--- src/rtl/mem_interface.sv ---
// Memory-side stage between MAR/MDR and a synchronous single-port RAM.
// Sequences one read or write at a time with programmable wait states before the RAM strobe.
module mem_interface #(
   parameter int ADDR_WIDTH  = 9,
   parameter int WAIT_STATES = 2
) (
   input  logic                  clock,
   input  logic                  clear,
   input  logic                  read,
   input  logic                  write,
   input  logic [31:0]           MAR_in,
   input  logic [31:0]           MDR_in,
   output logic [31:0]           Mdatain,
   output logic                  mem_done,
   output logic                  busy,
   output logic                  err,
   output logic [ADDR_WIDTH-1:0] ram_addr,
   output logic [31:0]           ram_wdata,
   output logic                  ram_re,
   output logic                  ram_we,
   input  logic [31:0]           ram_rdata
);

   typedef enum logic [2:0] {
      S_IDLE,
      S_WAIT,
      S_ISSUE,
      S_CAPTURE,
      S_DONE
   } state_t;

   localparam logic [3:0] WAIT_INIT = 4'(WAIT_STATES);
   localparam logic       WAIT_EN   = (WAIT_STATES > 0);

   state_t                state_q, state_d;
   logic [3:0]            cnt_q, cnt_d;
   logic [ADDR_WIDTH-1:0] addr_q, addr_d;
   logic [31:0]           wdata_q, wdata_d;
   logic [31:0]           mdat_q, mdat_d;
   logic                  is_write_q, is_write_d;
   logic                  err_q, err_d;
   logic                  accept;

   // Only the low ADDR_WIDTH bits of the MAR address the RAM.
   generate
      if (ADDR_WIDTH < 32) begin : g_mar_upper
         logic mar_upper_unused;
         assign mar_upper_unused = ^MAR_in[31:ADDR_WIDTH];
      end
   endgenerate

   assign accept = ((state_q == S_IDLE) || (state_q == S_DONE)) && (read || write);

   always_comb begin
      state_d    = state_q;
      cnt_d      = cnt_q;
      addr_d     = addr_q;
      wdata_d    = wdata_q;
      mdat_d     = mdat_q;
      is_write_d = is_write_q;
      err_d      = 1'b0;
      case (state_q)
         S_IDLE, S_DONE: begin
            if (accept) begin
               addr_d     = MAR_in[ADDR_WIDTH-1:0];
               wdata_d    = MDR_in;
               cnt_d      = WAIT_INIT;
               // A simultaneous read+write request is resolved as a write.
               is_write_d = write;
               err_d      = read & write;
               state_d    = WAIT_EN ? S_WAIT : S_ISSUE;
            end else begin
               state_d = S_IDLE;
            end
         end
         S_WAIT: begin
            cnt_d = cnt_q - 4'd1;
            if (cnt_q <= 4'd1) begin
               state_d = S_ISSUE;
            end
         end
         S_ISSUE: begin
            state_d = is_write_q ? S_DONE : S_CAPTURE;
         end
         S_CAPTURE: begin
            mdat_d  = ram_rdata;
            state_d = S_DONE;
         end
         default: begin
            state_d = S_IDLE;
         end
      endcase
   end

   always_ff @(posedge clock) begin
      if (clear) begin
         state_q    <= S_IDLE;
         cnt_q      <= '0;
         addr_q     <= '0;
         wdata_q    <= '0;
         mdat_q     <= '0;
         is_write_q <= 1'b0;
         err_q      <= 1'b0;
      end else begin
         state_q    <= state_d;
         cnt_q      <= cnt_d;
         addr_q     <= addr_d;
         wdata_q    <= wdata_d;
         mdat_q     <= mdat_d;
         is_write_q <= is_write_d;
         err_q      <= err_d;
      end
   end

   // Outputs are decoded from registered state so strobes are glitch-free single-cycle pulses.
   assign busy      = (state_q == S_WAIT) || (state_q == S_ISSUE) || (state_q == S_CAPTURE);
   assign mem_done  = (state_q == S_DONE);
   assign ram_re    = (state_q == S_ISSUE) && !is_write_q;
   assign ram_we    = (state_q == S_ISSUE) && is_write_q;
   assign ram_addr  = addr_q;
   assign ram_wdata = wdata_q;
   assign Mdatain   = mdat_q;
   assign err       = err_q;

endmodule

--- config.mk ---
export PLATFORM = asap7
export DESIGN_NAME = mem_interface
export DESIGN_NICKNAME = d
export VERILOG_FILES = /design/src/rtl/mem_interface.sv
export SDC_FILE = /design/constraint.sdc
export NUM_CORES = 1
export LEC_CHECK = 0
export BUFFER_PORTS_ARGS = -buffer_cell BUFx4_ASAP7_75t_R
export CAP_MARGIN = 20
export CORE_MARGIN = 3
export CORE_UTILIZATION = 35
export CORNER = TC
export CTS_CLUSTER_DIAMETER = 30
export DETAILED_ROUTE_END_ITERATION = 6
export HOLD_SLACK_MARGIN = 5.0
export PLACE_DENSITY = 0.66
export RECOVER_POWER = 100
export SYNTH_ARGS = -nofsm -noshare
export SYNTH_HDL_FRONTEND = slang
export SYNTH_SLANG_ARGS = --single-unit
--- constraint.sdc ---
# times in ps, capacitances in fF
create_clock -name clock -period 198 [get_ports clock]
set_input_delay 19.8 -clock clock [delete_from_list [all_inputs] [get_ports clock]]
set_output_delay 19.8 -clock clock [all_outputs]
set_load 0.5 [all_outputs]
== After elaboration in Yosys (flattened, before gate mapping) ==
Index checks and enable logic that the tools add are counted.

* Flip-flop bits (word level): 82
* Bits of input ports: 100
* Output and inout bits: 78

* $add $sub $neg: 1
* $lt $le $gt $ge: 1
* Equal/unequal tests: 6
* Mux-type cells: 6
* Bitwise operators: 3
* Reduce and logical (&&, ||, !) cells: 14

{| class="wikitable"
|+ Operators with widths
! kind !! count
|-
| $pmux 3 s4 || 1
|-
| $pmux 4 s2 || 1
|-
| $eq 3x2->1 const B || 2
|-
| $mux 3 || 2
|-
| $le 4x1->1 const B || 1
|-
| $logic_or 1x1->1 || 4
|-
| $mux 4 || 1
|-
| $ne 2x2->1 const B || 2
|-
| $reduce_and 2->1 || 2
|-
| $sub 4x1->4 const B || 1
|-
| $eq 3x1->1 const B || 1
|-
| $eq 3x3->1 const B || 1
|-
| $logic_and 1x1->1 || 3
|-
| $logic_not 3->1 || 1
|-
| $reduce_or 3->1 || 1
|-
| $not 1->1 || 2
|-
| $reduce_bool 2->1 || 1
|-
| $reduce_or 2->1 || 1
|-
| $and 1x1->1 || 1
|-
| $logic_not 1->1 || 1
|-
| $mux 1 || 1
|}

== Logic depth before layout (Yosys ltp) ==
Gate-level depths: netlist of run 1.

* Depth in word-level cells: 5
* Mapped depth: 5

== Worst setup path before layout of run 1 ==
No wires, ideal clock.

* Path type: register to register
* Start point: register state_q[2]
* End point: register mdat_q[29], in the netlist Mdatain[29]
* Library setup time: 20.1 ps
* Arrival: 200.6 ps
* Setup slack: -22.8 ps
* Stages on the path, launching flop included: 6
* Buffers on the path: 1
* Clock period less this slack: 220.8 ps
* Path through: DFFHQNx1 -> INVx3 -> OR3x2 -> INVx1 -> BUFx3 -> OA211x2

* Longest elaborated chain between the ends: 1

{| class="wikitable"
|+ RTL lines
! what !! line !! RTL
|-
| start, declared || 35 || <nowiki>state_t state_q, state_d;</nowiki>
|-
| start signal, assigned || 105 || <nowiki>state_q <= state_d;</nowiki>
|-
| $eq 3x2->1 || 62 || <nowiki>case (state_q)</nowiki>
|-
| end signal, assigned || 109 || <nowiki>mdat_q <= mdat_d;</nowiki>
|-
| end, declared || 39 || <nowiki>logic [31:0] mdat_q, mdat_d;</nowiki>
|}

Every way passes these cells.
A chain may end at the register's enable or synchronous reset.

== Final worst setup path of run 1 ==
* Start point: register state_q[1]
* End point: output port ram_re

* Longest elaborated chain between the ends: 2

{| class="wikitable"
|+ RTL lines
! what !! line !! RTL
|-
| $eq 3x2->1 || 118 || <nowiki>assign ram_re = (state_q == S_ISSUE) && !is_write_q;</nowiki>
|-
| $logic_and 1x1->1 || 118 ||
|-
| end, declared || 19 || <nowiki>output logic ram_re,</nowiki>
|}

Every way passes these cells.

==> results of run 1 <==
power by group through the flow:
stage | Sequential [uW] | Combinational [uW] | Clock, uW
global route | 679 | 759 | 346
floorplan | 702 | 346 | 0
global placement | 697 | 596 | 0
CTS | 675 | 700 | 330
finish | 675 | 721 | 324
detailed placement | 697 | 599 | 0
worst max path at each step:
stage / endpoint / slack (ps) / cells past startpoint / from
4_1_cts: ram_re / -48 / 4 / state_q[1]
6_report: ram_re / -42 / 4 / state_q[1]
5_1_grt: ram_re / -53 / 4 / state_q[1]
3_3_place_gp: state_q[0] / -14 / 5 / state_q[0]
3_5_place_dp: state_q[0] / -16 / 5 / state_q[0]
2_1_floorplan: Mdatain[10] / -15 / 5 / state_q[2]
sequential cells by signal, summed over array words and instances (netlist names):
signal	flops
err	1
cnt_q	4
ram_addr	9
is_write_q	1
state_q	3
Mdatain	32
ram_wdata	32
through the flow:
step                      cell area (sq um)  hold slack (ps)
after floorplan                        48.2             21.9
after global placement                 66.6             46.2
after detailed placement               66.6             46.4
after CTS                              71.4             11.1
after global routing                   72.8             8.30
final                                  72.8             13.9
cells by family after synthesis:
family,Yosys count
AO/OA/AOI/OAI,88
XOR/XNOR,1
flip-flops,82
buffers and inverters,106
AND/OR/NAND/NOR,91
Yosys cell counts, types with 2 or more instances:
library cell / number / area, sq um
AND4x1: 4 / 0.408
OR3x1: 2 / 0.175
OA211x2: 73 / 8.51
AND3x1: 4 / 0.350
BUFx2: 13 / 0.948
OR2x2: 73 / 6.39
BUFx3: 12 / 1.05
NAND2x1: 2 / 0.175
OA21x2: 4 / 0.408
INVx1: 80 / 3.50
AO21x1: 2 / 0.175
AOI21x1: 6 / 0.700
DFFHQNx1: 82 / 23.9
OAI21x1: 2 / 0.233
routing by layer:
layer	vias to the layer above	wire, um
M1	1565	-
M2	2023	507
M3	244	596
M4	102	246
M5	0	132
M6	0	0
M7	-	0
worst register-to-register path, stage by stage, from the launching register on:
cell      delay (ps)
DFFHQNx1          63
AND2x4            26
BUFx6f            16
OAI21x1           30
BUFx3             38
OR2x2             27
OA211x2           34
timing repair:
item / 4_1_cts / 5_1_grt
setup endpoints to repair: 82 / 84
resized for setup: 33 / 24
cloned: 7 / 5
hold endpoints to repair: 7 / 0
setup buffers: 7 / 2
hold buffers: 8 / 0
pin swaps: 17 / 4
area by class of cell:
cell class | instances | area (sq um) | share of cell area, %
clock buffers | 16 | 1.82 | 2.50
inverters | 81 | 3.63 | 4.99
multi-input cells | 180 | 18.8 | 25.8
flip-flops and latches | 82 | 23.9 | 32.8
well taps | 84 | 2.45 | 3.36
repair buffers | 206 | 22.2 | 30.5
==> summary.md, run 1 <==
| Metric | Value |
|---|---|
| Outcome | complete, but fails checks |
| Failing checks | negative setup slack |
| Root Buffer | BUFx4 |
| Max cap viols | 0 |
| GRT busiest layer | M2 |
| Num rows | 42 |
| Critical Path End Type | output port |
| P&R area growth vs syn | 51.6% |
| Worst vdd ir | 8.58 mV |
| Gpl congestion | 0.535 |
| Crit Path Max Fanout | 3 |
| Total core area | 132 sq um |
| DRC errors left | 0 |
| Final core area utilization | 55.0% |
| Buf/Inv on CP | 3 |
| Final setup fails | 83 |
| Largest net degree at the start of global routing | 63 |
| # diodes | 0 |
| Reg2reg path depth | 6 |
| Port bufs | 154 |
| HP Class | in -> reg |
| Part of the power in registers | 39.2% |
| Clock tree from TritonCTS | done |
| Crit path cell chain | BUFx3, INVx2, AND4x2, BUFx6f |
| Clock transition at path regs | 24 ps |
| Fmax | 4170 MHz |
| Clk_skew | 3.25 ps |
| Worst path max stage delay | 62 ps |
| # placed instances | 604 |
| GR Util M4 | 5.24% |
| Critical-path cell with the highest stage delay | DFFHQNx1 |
| GR Util M2 | 9.98% |
| Clock Power Share | 18.8% |
| Combinational family with the most area after synthesis | compound AO/OA/AOI/OAI gates |
| Mapped cell area | 48.0 sq um |
| Bufs on Longest Clock Path | 2 |
| Mapped Nets | 468 |
| Die area | 314 sq um |
| # IOs | 178 |
| Power Density | 23600 mW/mm^2 |
| Die Span X | 17.7 um |
| Final std cells w/o fill | 649 |
| P_int | 1270 uW |
| Hold path start | MAR_in[1] |
| First-pass GRT wire length | 2.14 mm |
| Crit share post-route | 121% |
| Fin. Hold Viols | 0 |
| Total clock sinks | 82 |
| Nets | 660 |
| Minimum clock period | 240 ps |
| Post-DP HPWL | 1.13 mm |
| Crit start category | register |
| Leak | 0.0796 uW |
| Fraction of layout cells with a size suffix above 1 | 67.8% |
| Slew Limit Fails | 0 |
| Synth Instances | 368 |
| Yosys cell types | 23 |
| Vias in the first global route | 3636 |
| Worst hold path depth | 3 |
| TritonCTS buffer count | 9 |
| Total wire length | 1.48 mm |
| Most frequent cells in the layout | BUFx4, DFFHQNx1, INVx1, OR2x2, OA211x2 |
| Relative slew slack | 69.0% |
| Commonest non-fill, non-tap cell in the layout | BUFx4 |
| Reg-to-Reg End | ram_wdata[14] |
| Syn_area_per_cell | 0.131 sq um |
| CP arrival | 220 ps |
| Net Switching | 454 uW |
| Drt initial violations | 70 |
| Fillers | 693 |
| Global Route M3 Usage | 9.17% |
| Via Count | 3934 |
| Power after layout | 1720 uW |
| Worst-Margin Slew | 99.2 ps |
| XOR/XNOR Fraction of Synth Area | 0.334% |
| Post-synthesis sequential area ratio | 49.8% |
| RSZ-0062 raised after global routing | yes |
| TNS Setup | -2349 ps |
| Final ANT Viol Nets | 0 |
| Worst setup margin | -42.0 ps |
| Async set-reset flop share out of synthesis | 0% |
| Dpl ws | -15.6 ps |
| Vias/cell | 6.06 |
| Routed len/inst | 2.28 um |
| Combinational power share | 41.9% |
| Ys flop type | DFFHQNx1 |
| Die Span Y | 17.7 um |
| Grt ovf | 0 |
| End of the worst hold path | ram_addr[1] |
| CTS H-Tree Depth | 3 |
| Post-synthesis compound-gate area fraction | 21.3% |
| Synthesized flop and latch total | 82 |
| R2R setup slack | -40 ps |
| YS warnings | 1 |
| Sw frac | 26.4% |
| Crit path max-delay family | flip-flops |
| Pre-antenna DRT Iters | 4 |
| Simple-Gate Fraction of Synth Area | 17.0% |
| Req. time, crit path | 178 ps |
| Tot GR Track Use | 5.52% |
| Adder-cell share of the synthesized area | 0% |
| Path type of the worst setup path | reg -> out |
| Worst-Skew Late Latency | 64 ps |
| Worst R2R Start | state_q[1] |
| Initial core utilization | 36.3% |
Power figures use the tool's default switching activity.
==> run 2: changes to the inputs <==
==> constraint.sdc (replaced) <==
# times in ps, capacitances in fF
create_clock -name clock -period 200 [get_ports clock]
set_input_delay 20 -clock clock [delete_from_list [all_inputs] [get_ports clock]]
set_output_delay 20 -clock clock [all_outputs]
set_load 0.5 [all_outputs]
==> run 2 against run 1 <==
Largest cell class unchanged; total power is 4.4% lower; the flow still finishes with violations (negative setup slack); hold slack better by 0.74 ps; critical path depth is 2 higher; non-clock buffer count is 4 lower; global-route usage hardly changed; combinational power is 8.7% lower; sequential cell count stayed put; core utilization is 0.80 points lower; clock skew is 0.15 ps higher; critical endpoint is now Mdatain[13].
==> summary.md, run 2 (same netlist as run 1, synthesis figures left out) <==
| Metric | Value |
|---|---|
| Outcome | complete, but fails checks (unchanged) |
| Failing checks | negative setup slack (unchanged) |
| Num rows | 42 (unchanged) |
| CP arrival | 296 ps (was 220 ps) |
| Multi-input logic area | 18.8 sq um (unchanged) |
| Drt initial violations | 75 (was 70) |
| Most frequent cells in the layout | BUFx4, DFFHQNx1, INVx1, OR2x2, OA211x2 (unchanged) |
| Clock Power Share | 19.4% (was 18.8%) |
| Die area | 314 sq um (unchanged) |
| Worst R2R Start | state_q[2] (was state_q[1]) |
| Post-DP HPWL | 1.12 mm (was 1.13 mm) |
| Port bufs | 154 (unchanged) |
| Final setup fails | 82 (was 83) |
| R2R setup slack | -38 ps (was -40 ps) |
| P_int | 1210 uW (was 1270 uW) |
| Die Span X | 17.7 um (unchanged) |
| Relative slew slack | 73.6% (was 69.0%) |
| HP Class | in -> reg (unchanged) |
| Power after layout | 1640 uW (was 1720 uW) |
| Combinational power share | 40.0% (was 41.9%) |
| Total wire length | 1.45 mm (was 1.48 mm) |
| Minimum clock period | 238 ps |
| Fillers | 690 (was 693) |
| First-pass GRT wire length | 2.12 mm (was 2.14 mm) |
| FF/Latch Area | 23.9 sq um (unchanged) |
| Gpl congestion | 0.528 (was 0.535) |
| Critical Path End Type | register (was output port) |
| Final ANT Viol Nets | 0 (unchanged) |
| Clock transition at path regs | 24 ps (about the same) |
| Crit share post-route | 119% |
| CP Launch Point | state_q[2] (was state_q[1]) |
| Setup crit end | Mdatain[13] (was ram_re) |
| Fmax | 4200 MHz |
| Req. time, crit path | 258 ps (was 178 ps) |
| Routed len/inst | 2.25 um (was 2.28 um) |
| Net Switching | 433 uW (was 454 uW) |
| Reg2reg path depth | 6 (unchanged) |
| Worst vdd ir | 7.99 mV (was 8.58 mV) |
| Hold path start | MDR_in[1] (was MAR_in[1]) |
| Path type of the worst setup path | reg -> reg (was reg -> out) |
| Grt ovf | 0 (unchanged) |
| Vias in the first global route | 3694 (was 3636) |
| DRC errors left | 0 (unchanged) |
| Total clock sinks | 82 (unchanged) |
| Crit Path Max Fanout | 8 (was 3) |
| Power Density | 22900 mW/mm^2 (was 23600 mW/mm^2) |
| Slew Limit Fails | 0 (unchanged) |
| Pre-antenna DRT Iters | 4 (unchanged) |
| Leak | 0.0782 uW (was 0.0796 uW) |
| Worst-Skew Late Latency | 63 ps (was 64 ps) |
| Worst-Margin Slew | 84.5 ps (was 99.2 ps) |
| Worst setup margin | -37.8 ps (was -42.0 ps) |
| Tot GR Track Use | 5.48% (was 5.52%) |
| CTS H-Tree Depth | 3 (unchanged) |
| Max cap viols | 0 (unchanged) |
| Reg-to-Reg End | Mdatain[13] (was ram_wdata[14]) |
| TritonCTS buffer count | 9 (unchanged) |
| Total core area | 132 sq um (unchanged) |
| Via Count | 3834 (was 3934) |
| Largest net degree at the start of global routing | 56 (was 63) |
| Clock tree from TritonCTS | done (unchanged) |
| # IOs | 178 (unchanged) |
| Commonest non-fill, non-tap cell in the layout | BUFx4 (unchanged) |
| Bufs on Longest Clock Path | 2 (unchanged) |
| Initial core utilization | 36.3% (unchanged) |
| Crit start category | register (unchanged) |
| Die Span Y | 17.7 um (unchanged) |
| Nets | 656 (was 660) |
| Clk_skew | 3.41 ps (was 3.25 ps) |
| Design Area, Final | 71.7 sq um (was 72.8 sq um) |
| Fraction of layout cells with a size suffix above 1 | 67.6% (was 67.8%) |
| Sw frac | 26.3% (was 26.4%) |
| Root Buffer | BUFx4 (unchanged) |
| Part of the power in registers | 40.6% (was 39.2%) |
| Vias/cell | 5.94 (was 6.06) |
| Fin. Hold Viols | 0 (unchanged) |
| # diodes | 0 (unchanged) |
| Placed instance area | 66.9 sq um (was 66.6 sq um) |
| RSZ-0062 raised after global routing | yes (unchanged) |
| P&R area growth vs syn | 49.4% (was 51.6%) |
[run 2: cell types whose count changed in the layout (fill, tap and decap cells not counted)]
cell / change
BUFx4f: +1
BUFx12f: -3
INVx3: -1
BUFx6f: -4
INVx4: +1
BUFx3: +2
[run 2: per-stage QoR]
stage | TNS, ps | instances | hold WS, ps | utilization, % | setup slack [ps]
final | -2651 | 645 | 14.7 | 54.2 | -37.8
after floorplan | -692 | 368 | 22.1 | - | -13.0
after CTS | -2351 | 638 | 6.30 | 53.6 | -41.8
after global placement | -150 | 604 | 47.1 | 50.6 | -5.09
after detailed placement | -160 | 604 | 47.4 | 50.6 | -6.29
after global routing | -3190 | 645 | 9.58 | 54.2 | -46.7
[run 2: what timing repair did]
item | in CTS | in global routing
gates cloned | 7 | 1
hold buffers | 7 | 2
setup buffers | 4 | 6
gates resized for setup | 27 | 12
setup endpoints to repair | 77 | 84
pin swaps | 9 | 7
hold endpoints to repair | 7 | 1
[run 2: routing by layer]
layer,vias up,global-route usage [%],wire length [um]
M1,1557,-,-
M2,1924,9.72,493
M3,240,8.74,557
M4,113,4.79,231
M5,0,4.34,171
M6,0,0,0
M7,-,0,0
[run 2: power groups by stage]
stage / Clock (uW) / Combinational (uW) / Sequential, uW
2_1_floorplan: 0 / 343 / 695
3_3_place_gp: 0 / 596 / 690
3_5_place_dp: 0 / 599 / 690
4_1_cts: 327 / 650 / 668
5_1_grt: 342 / 696 / 672
6_report: 319 / 658 / 667
[run 2: final cells by class]
| cell class | count | area share [%] |
|---|---|---|
| flip-flops and latches | 82 | 33.3 |
| inverters | 81 | 5.08 |
| clock buffers | 16 | 2.54 |
| multi-input cells | 180 | 26.2 |
| well taps | 84 | 3.41 |
| repair buffers | 202 | 29.4 |
[run 2: worst max-delay path, stage by stage, from the launching register on]
cell      delay (ps)
DFFHQNx1          58
BUFx3             22
INVx3              6
OR3x2             56
BUFx6f            31
OR2x2             22
OA211x2           34
[run 2: worst min path at each step]
stage / depth (start not counted) / end
3_3_place_gp: 2 / is_write_q
2_1_floorplan: 1 / err
4_1_cts: 4 / is_write_q
5_1_grt: 3 / ram_addr[5]
3_5_place_dp: 2 / is_write_q
6_report: 3 / ram_wdata[1]
==> run 3: changes to the inputs <==
--- a/config.mk
+++ b/config.mk
@@ -5,6 +5,7 @@
 export SDC_FILE = /design/constraint.sdc
 export NUM_CORES = 1
 export LEC_CHECK = 0
+export ABC_AREA = 1
 export BUFFER_PORTS_ARGS = -buffer_cell BUFx4_ASAP7_75t_R
 export CAP_MARGIN = 20
 export CORE_MARGIN = 3
@@ -13,7 +14,6 @@
 export CTS_CLUSTER_DIAMETER = 30
 export DETAILED_ROUTE_END_ITERATION = 6
 export HOLD_SLACK_MARGIN = 5.0
-export PLACE_DENSITY = 0.66
 export RECOVER_POWER = 100
 export SYNTH_ARGS = -nofsm -noshare
 export SYNTH_HDL_FRONTEND = slang
==> run 3 against run 2 <==
The flow still finishes with violations (negative setup slack); global-route usage increased by 0.33 points; total power increased by 15%; setup slack got worse by 6.6 ps; hold slack got worse by 1.8 ps; clock power increased by 3%; die area increased by 7.3%; via count increased by 22%; sequential power increased by 5.5%; design area increased by 29%; non-clock buffer count increased by 182; highest routed layer unchanged; combinational power increased by 31%.
==> summary.md, run 3 <==
| Metric | Value |
|---|---|
| Combinational family with the most area after synthesis | compound AO/OA/AOI/OAI gates (unchanged) |
| Combinational power share | 45.5% (was 40.0%) |
| Mapped Nets | 512 (was 468) |
| M4 WL | 127 um (was 231 um) |
| Die Span X | 18.4 um (was 17.7 um) |
| Sw frac | 31.5% (was 26.3%) |
| Vias/cell | 5.34 (was 5.94) |
| Initial core utilization | 36.5% (was 36.3%) |
| Final setup fails | 84 (was 82) |
| Fillers | 743 (was 690) |
| Power after layout | 1900 uW (was 1640 uW) |
| Minimum clock period | 244 ps (was 238 ps) |
| Top-area cell type share of the netlist area | 44.8% (was 49.8%) |
| Part of the power in registers | 37.1% (was 40.6%) |
| Relative slew slack | 73.9% (was 73.6%) |
| Worst-Skew Late Latency | 64 ps (was 63 ps) |
| XOR/XNOR Fraction of Synth Area | 0.300% (was 0.334%) |
| Drt initial violations | 50 (was 75) |
| Crit Path Max Fanout | 16 (was 8) |
| Pre-antenna DRT Iters | 3 (was 4) |
| Slew Limit Fails | 0 (unchanged) |
| Multi-input logic area | 22.3 sq um (was 18.8 sq um) |
| Path type of the worst setup path | reg -> reg (unchanged) |
| Post-DP HPWL | 1.19 mm (was 1.12 mm) |
| Clk_skew | 3.80 ps (was 3.41 ps) |
| Crit share post-route | 122% (was 119%) |
| Total core area | 146 sq um (was 132 sq um) |
| Total clock sinks | 82 (unchanged) |
| Largest net degree at the start of global routing | 28 (was 56) |
| Final ANT Viol Nets | 0 (unchanged) |
| Mapped cell area | 53.4 sq um (was 48.0 sq um) |
| Final std cells w/o fill | 875 (was 645) |
| CP arrival | 303 ps (was 296 ps) |
| Fraction of layout cells with a size suffix above 1 | 53.7% (was 67.6%) |
| Commonest non-fill, non-tap cell in the layout | BUFx4 (unchanged) |
| Worst path max stage delay | 70 ps (was 58 ps) |
| Crit path max-delay family | buffers and inverters (was simple AND/OR/NAND/NOR gates) |
| FF/Latch Area | 23.9 sq um (about the same) |
| First-pass GRT wire length | 2.46 mm (was 2.12 mm) |
| Total wire length | 1.62 mm (was 1.45 mm) |
| Most frequent cells in the layout | BUFx4, BUFx2, INVx1, DFFHQNx1, AOI21x1 (was BUFx4, DFFHQNx1, INVx1, OR2x2, OA211x2) |
| P&R area growth vs syn | 73.5% (was 49.4%) |
| Synth Instances | 412 (was 368) |
| Crit start category | register (unchanged) |
| Via Count | 4672 (was 3834) |
| Failing checks | negative setup slack (unchanged) |
| # diodes | 0 (unchanged) |
| Adder-cell share of the synthesized area | 0% (unchanged) |
| Ys flop type | DFFHQNx1 (unchanged) |
| Die Span Y | 18.4 um (was 17.7 um) |
| # IOs | 178 (unchanged) |
| P_int | 1300 uW (was 1210 uW) |
| Fmax | 4090 MHz (was 4200 MHz) |
| Syn_area_per_cell | 0.130 sq um (was 0.131 sq um) |
| YS warnings | 1 (unchanged) |
| M2 wire length | 539 um (was 493 um) |
| Critical Path End Type | register (unchanged) |
| Grt ovf | 0 (unchanged) |
| Area contributors post-synth | DFFHQNx1, AOI21x1, OAI21x1, INVx1, BUFx3 (was DFFHQNx1, OA211x2, OR2x2, INVx1, BUFx3) |
| Clock transition at path regs | 26 ps (was 24 ps) |
| TNS Setup | -2359 ps (was -2651 ps) |
| Net Switching | 597 uW (was 433 uW) |
| Synthesized flop and latch total | 82 (unchanged) |
| Leak | 0.0944 uW (was 0.0782 uW) |
| Num rows | 44 (was 42) |
| RSZ-0062 raised after global routing | yes (unchanged) |
| Yosys cell types | 22 (was 23) |
| TritonCTS buffer count | 9 (unchanged) |
| Vias in the first global route | 4821 (was 3694) |
| Critical-path cell with the highest stage delay | DFFHQNx2 (was DFFHQNx1) |
| Tot GR Track Use | 5.82% (was 5.48%) |
| Gpl congestion | 0.524 (was 0.528) |
| Crit path cell chain | BUFx6f, NAND2x2, BUFx3, INVx4, NAND2x2, BUFx3, BUFx12f, BUFx3, AOI21x1 (was BUFx3, INVx3, OR3x2, BUFx6f, OR2x2, OA211x2) |
| Nets | 882 (was 656) |
| Post-synth top cells | INVx1, DFFHQNx1, AOI21x1, OAI21x1, BUFx3 (was DFFHQNx1, INVx1, OA211x2, OR2x2, BUFx2) |
| Req. time, crit path | 259 ps (was 258 ps) |
| Post-synthesis sequential area ratio | 44.8% (was 49.8%) |
| Count leader, synth | INVx1 (was DFFHQNx1) |
| Async set-reset flop share out of synthesis | 0% (unchanged) |
| Bufs on Longest Clock Path | 2 (unchanged) |
| # placed instances | 654 (was 604) |
| Worst-Margin Slew | 83.5 ps (was 84.5 ps) |
| Worst setup margin | -44.4 ps (was -37.8 ps) |
| Clock tree from TritonCTS | done (unchanged) |
| CTS H-Tree Depth | 3 (unchanged) |
| DRC errors left | 0 (unchanged) |
| CP most frequent cell | BUFx3 |
| Final core area utilization | 63.3% (was 54.2%) |
| Port bufs | 154 (unchanged) |
| M3 routed WL | 762 um (was 557 um) |
| Dpl ws | -19.7 ps (was -6.29 ps) |
| Fin. Hold Viols | 0 (unchanged) |
| Simple-Gate Fraction of Synth Area | 5.46% (was 17.0%) |
| Worst vdd ir | 6.15 mV (was 7.99 mV) |
| Outcome | complete, but fails checks (unchanged) |
| Max cap viols | 0 (unchanged) |
| Root Buffer | BUFx4 (unchanged) |
| Routed len/inst | 1.85 um (was 2.25 um) |
| Leading area contributor after synthesis | DFFHQNx1 (unchanged) |
| Power Density | 20500 mW/mm^2 (was 22900 mW/mm^2) |
| Die area | 337 sq um (was 314 sq um) |
| Buf/Inv on CP | 6 (was 3) |
| Clock Power Share | 17.4% (was 19.4%) |
| Post-synthesis compound-gate area fraction | 34.6% (was 21.3%) |
| HP Class | in -> reg (unchanged) |
## run 3: path summary, 6_finish.rpt
check / cells past startpoint / to / slack (ps) / start
setup / recovery: 9 / ram_addr[7] / -44 / state_q[1]
hold / removal: 5 / Mdatain[13] / 13 / ram_rdata[13]
setup reg to reg: 9 / ram_addr[7] / -44 / state_q[1]
hold reg to reg: 1 / ram_wdata[15] / 52 / ram_wdata[15]
## run 3: through the flow
stage | hold WS [ps] | area [sq um]
2_1_floorplan | 22.6 | 53.7
5_1_grt | 9.00 | 92.6
4_1_cts | -19.1 | 90.0
3_3_place_gp | 45.2 | 71.7
6_report | 12.9 | 92.6
3_5_place_dp | 45.2 | 71.7
## run 3: kinds of logic after synthesis
group                  count (synthesis)
buffers and inverters                143
XOR/XNOR                               1
AND/OR/NAND/NOR                       27
AO/OA/AOI/OAI                        159
flip-flops                            82
## run 3: cell type report
class,count,area share (%)
repair buffers,384,39.6
flip-flops and latches,82,25.8
multi-input cells,188,24.0
inverters,117,5.67
well taps,88,2.77
clock buffers,13,1.79
clock inverters,3,0.236
## run 3: power groups by stage
stage               combinational (uW)  clock, uW  sequential, uW
floorplan                          382          0             719
global placement                   609          0             725
detailed placement                 616          0             726
CTS                                814        337             704
global route                       909        354             710
finish                             863        330             704
## run 3: worst reg2reg max path: cells and delay by family, from the launching register on
kind	cells	stage delay, ps
AOI/OAI and AO/OA	1	11
buffers and inverters	6	131
and+or+nand+nor	2	27
DFF	1	70
## run 3: what timing repair did
| item | CTS | global route |
|---|---|---|
| endpoints found under the hold margin | 79 | 5 |
| resized for setup | 52 | 18 |
| setup endpoints to repair | 82 | 84 |
| setup buffers | 29 | 16 |
| gates cloned | 9 | 2 |
| hold buffers | 143 | 9 |
| pin swaps | 23 | 21 |
## run 3: layer usage
layer	share of wire (%)	up-vias	global-route usage [%]
M7	0	-	0
M4	7.8	120	2.65
M6	0	0	0
M5	12	0	4.53
M2	33	2338	10.0
M1	-	2009	-
M3	47	205	11.4
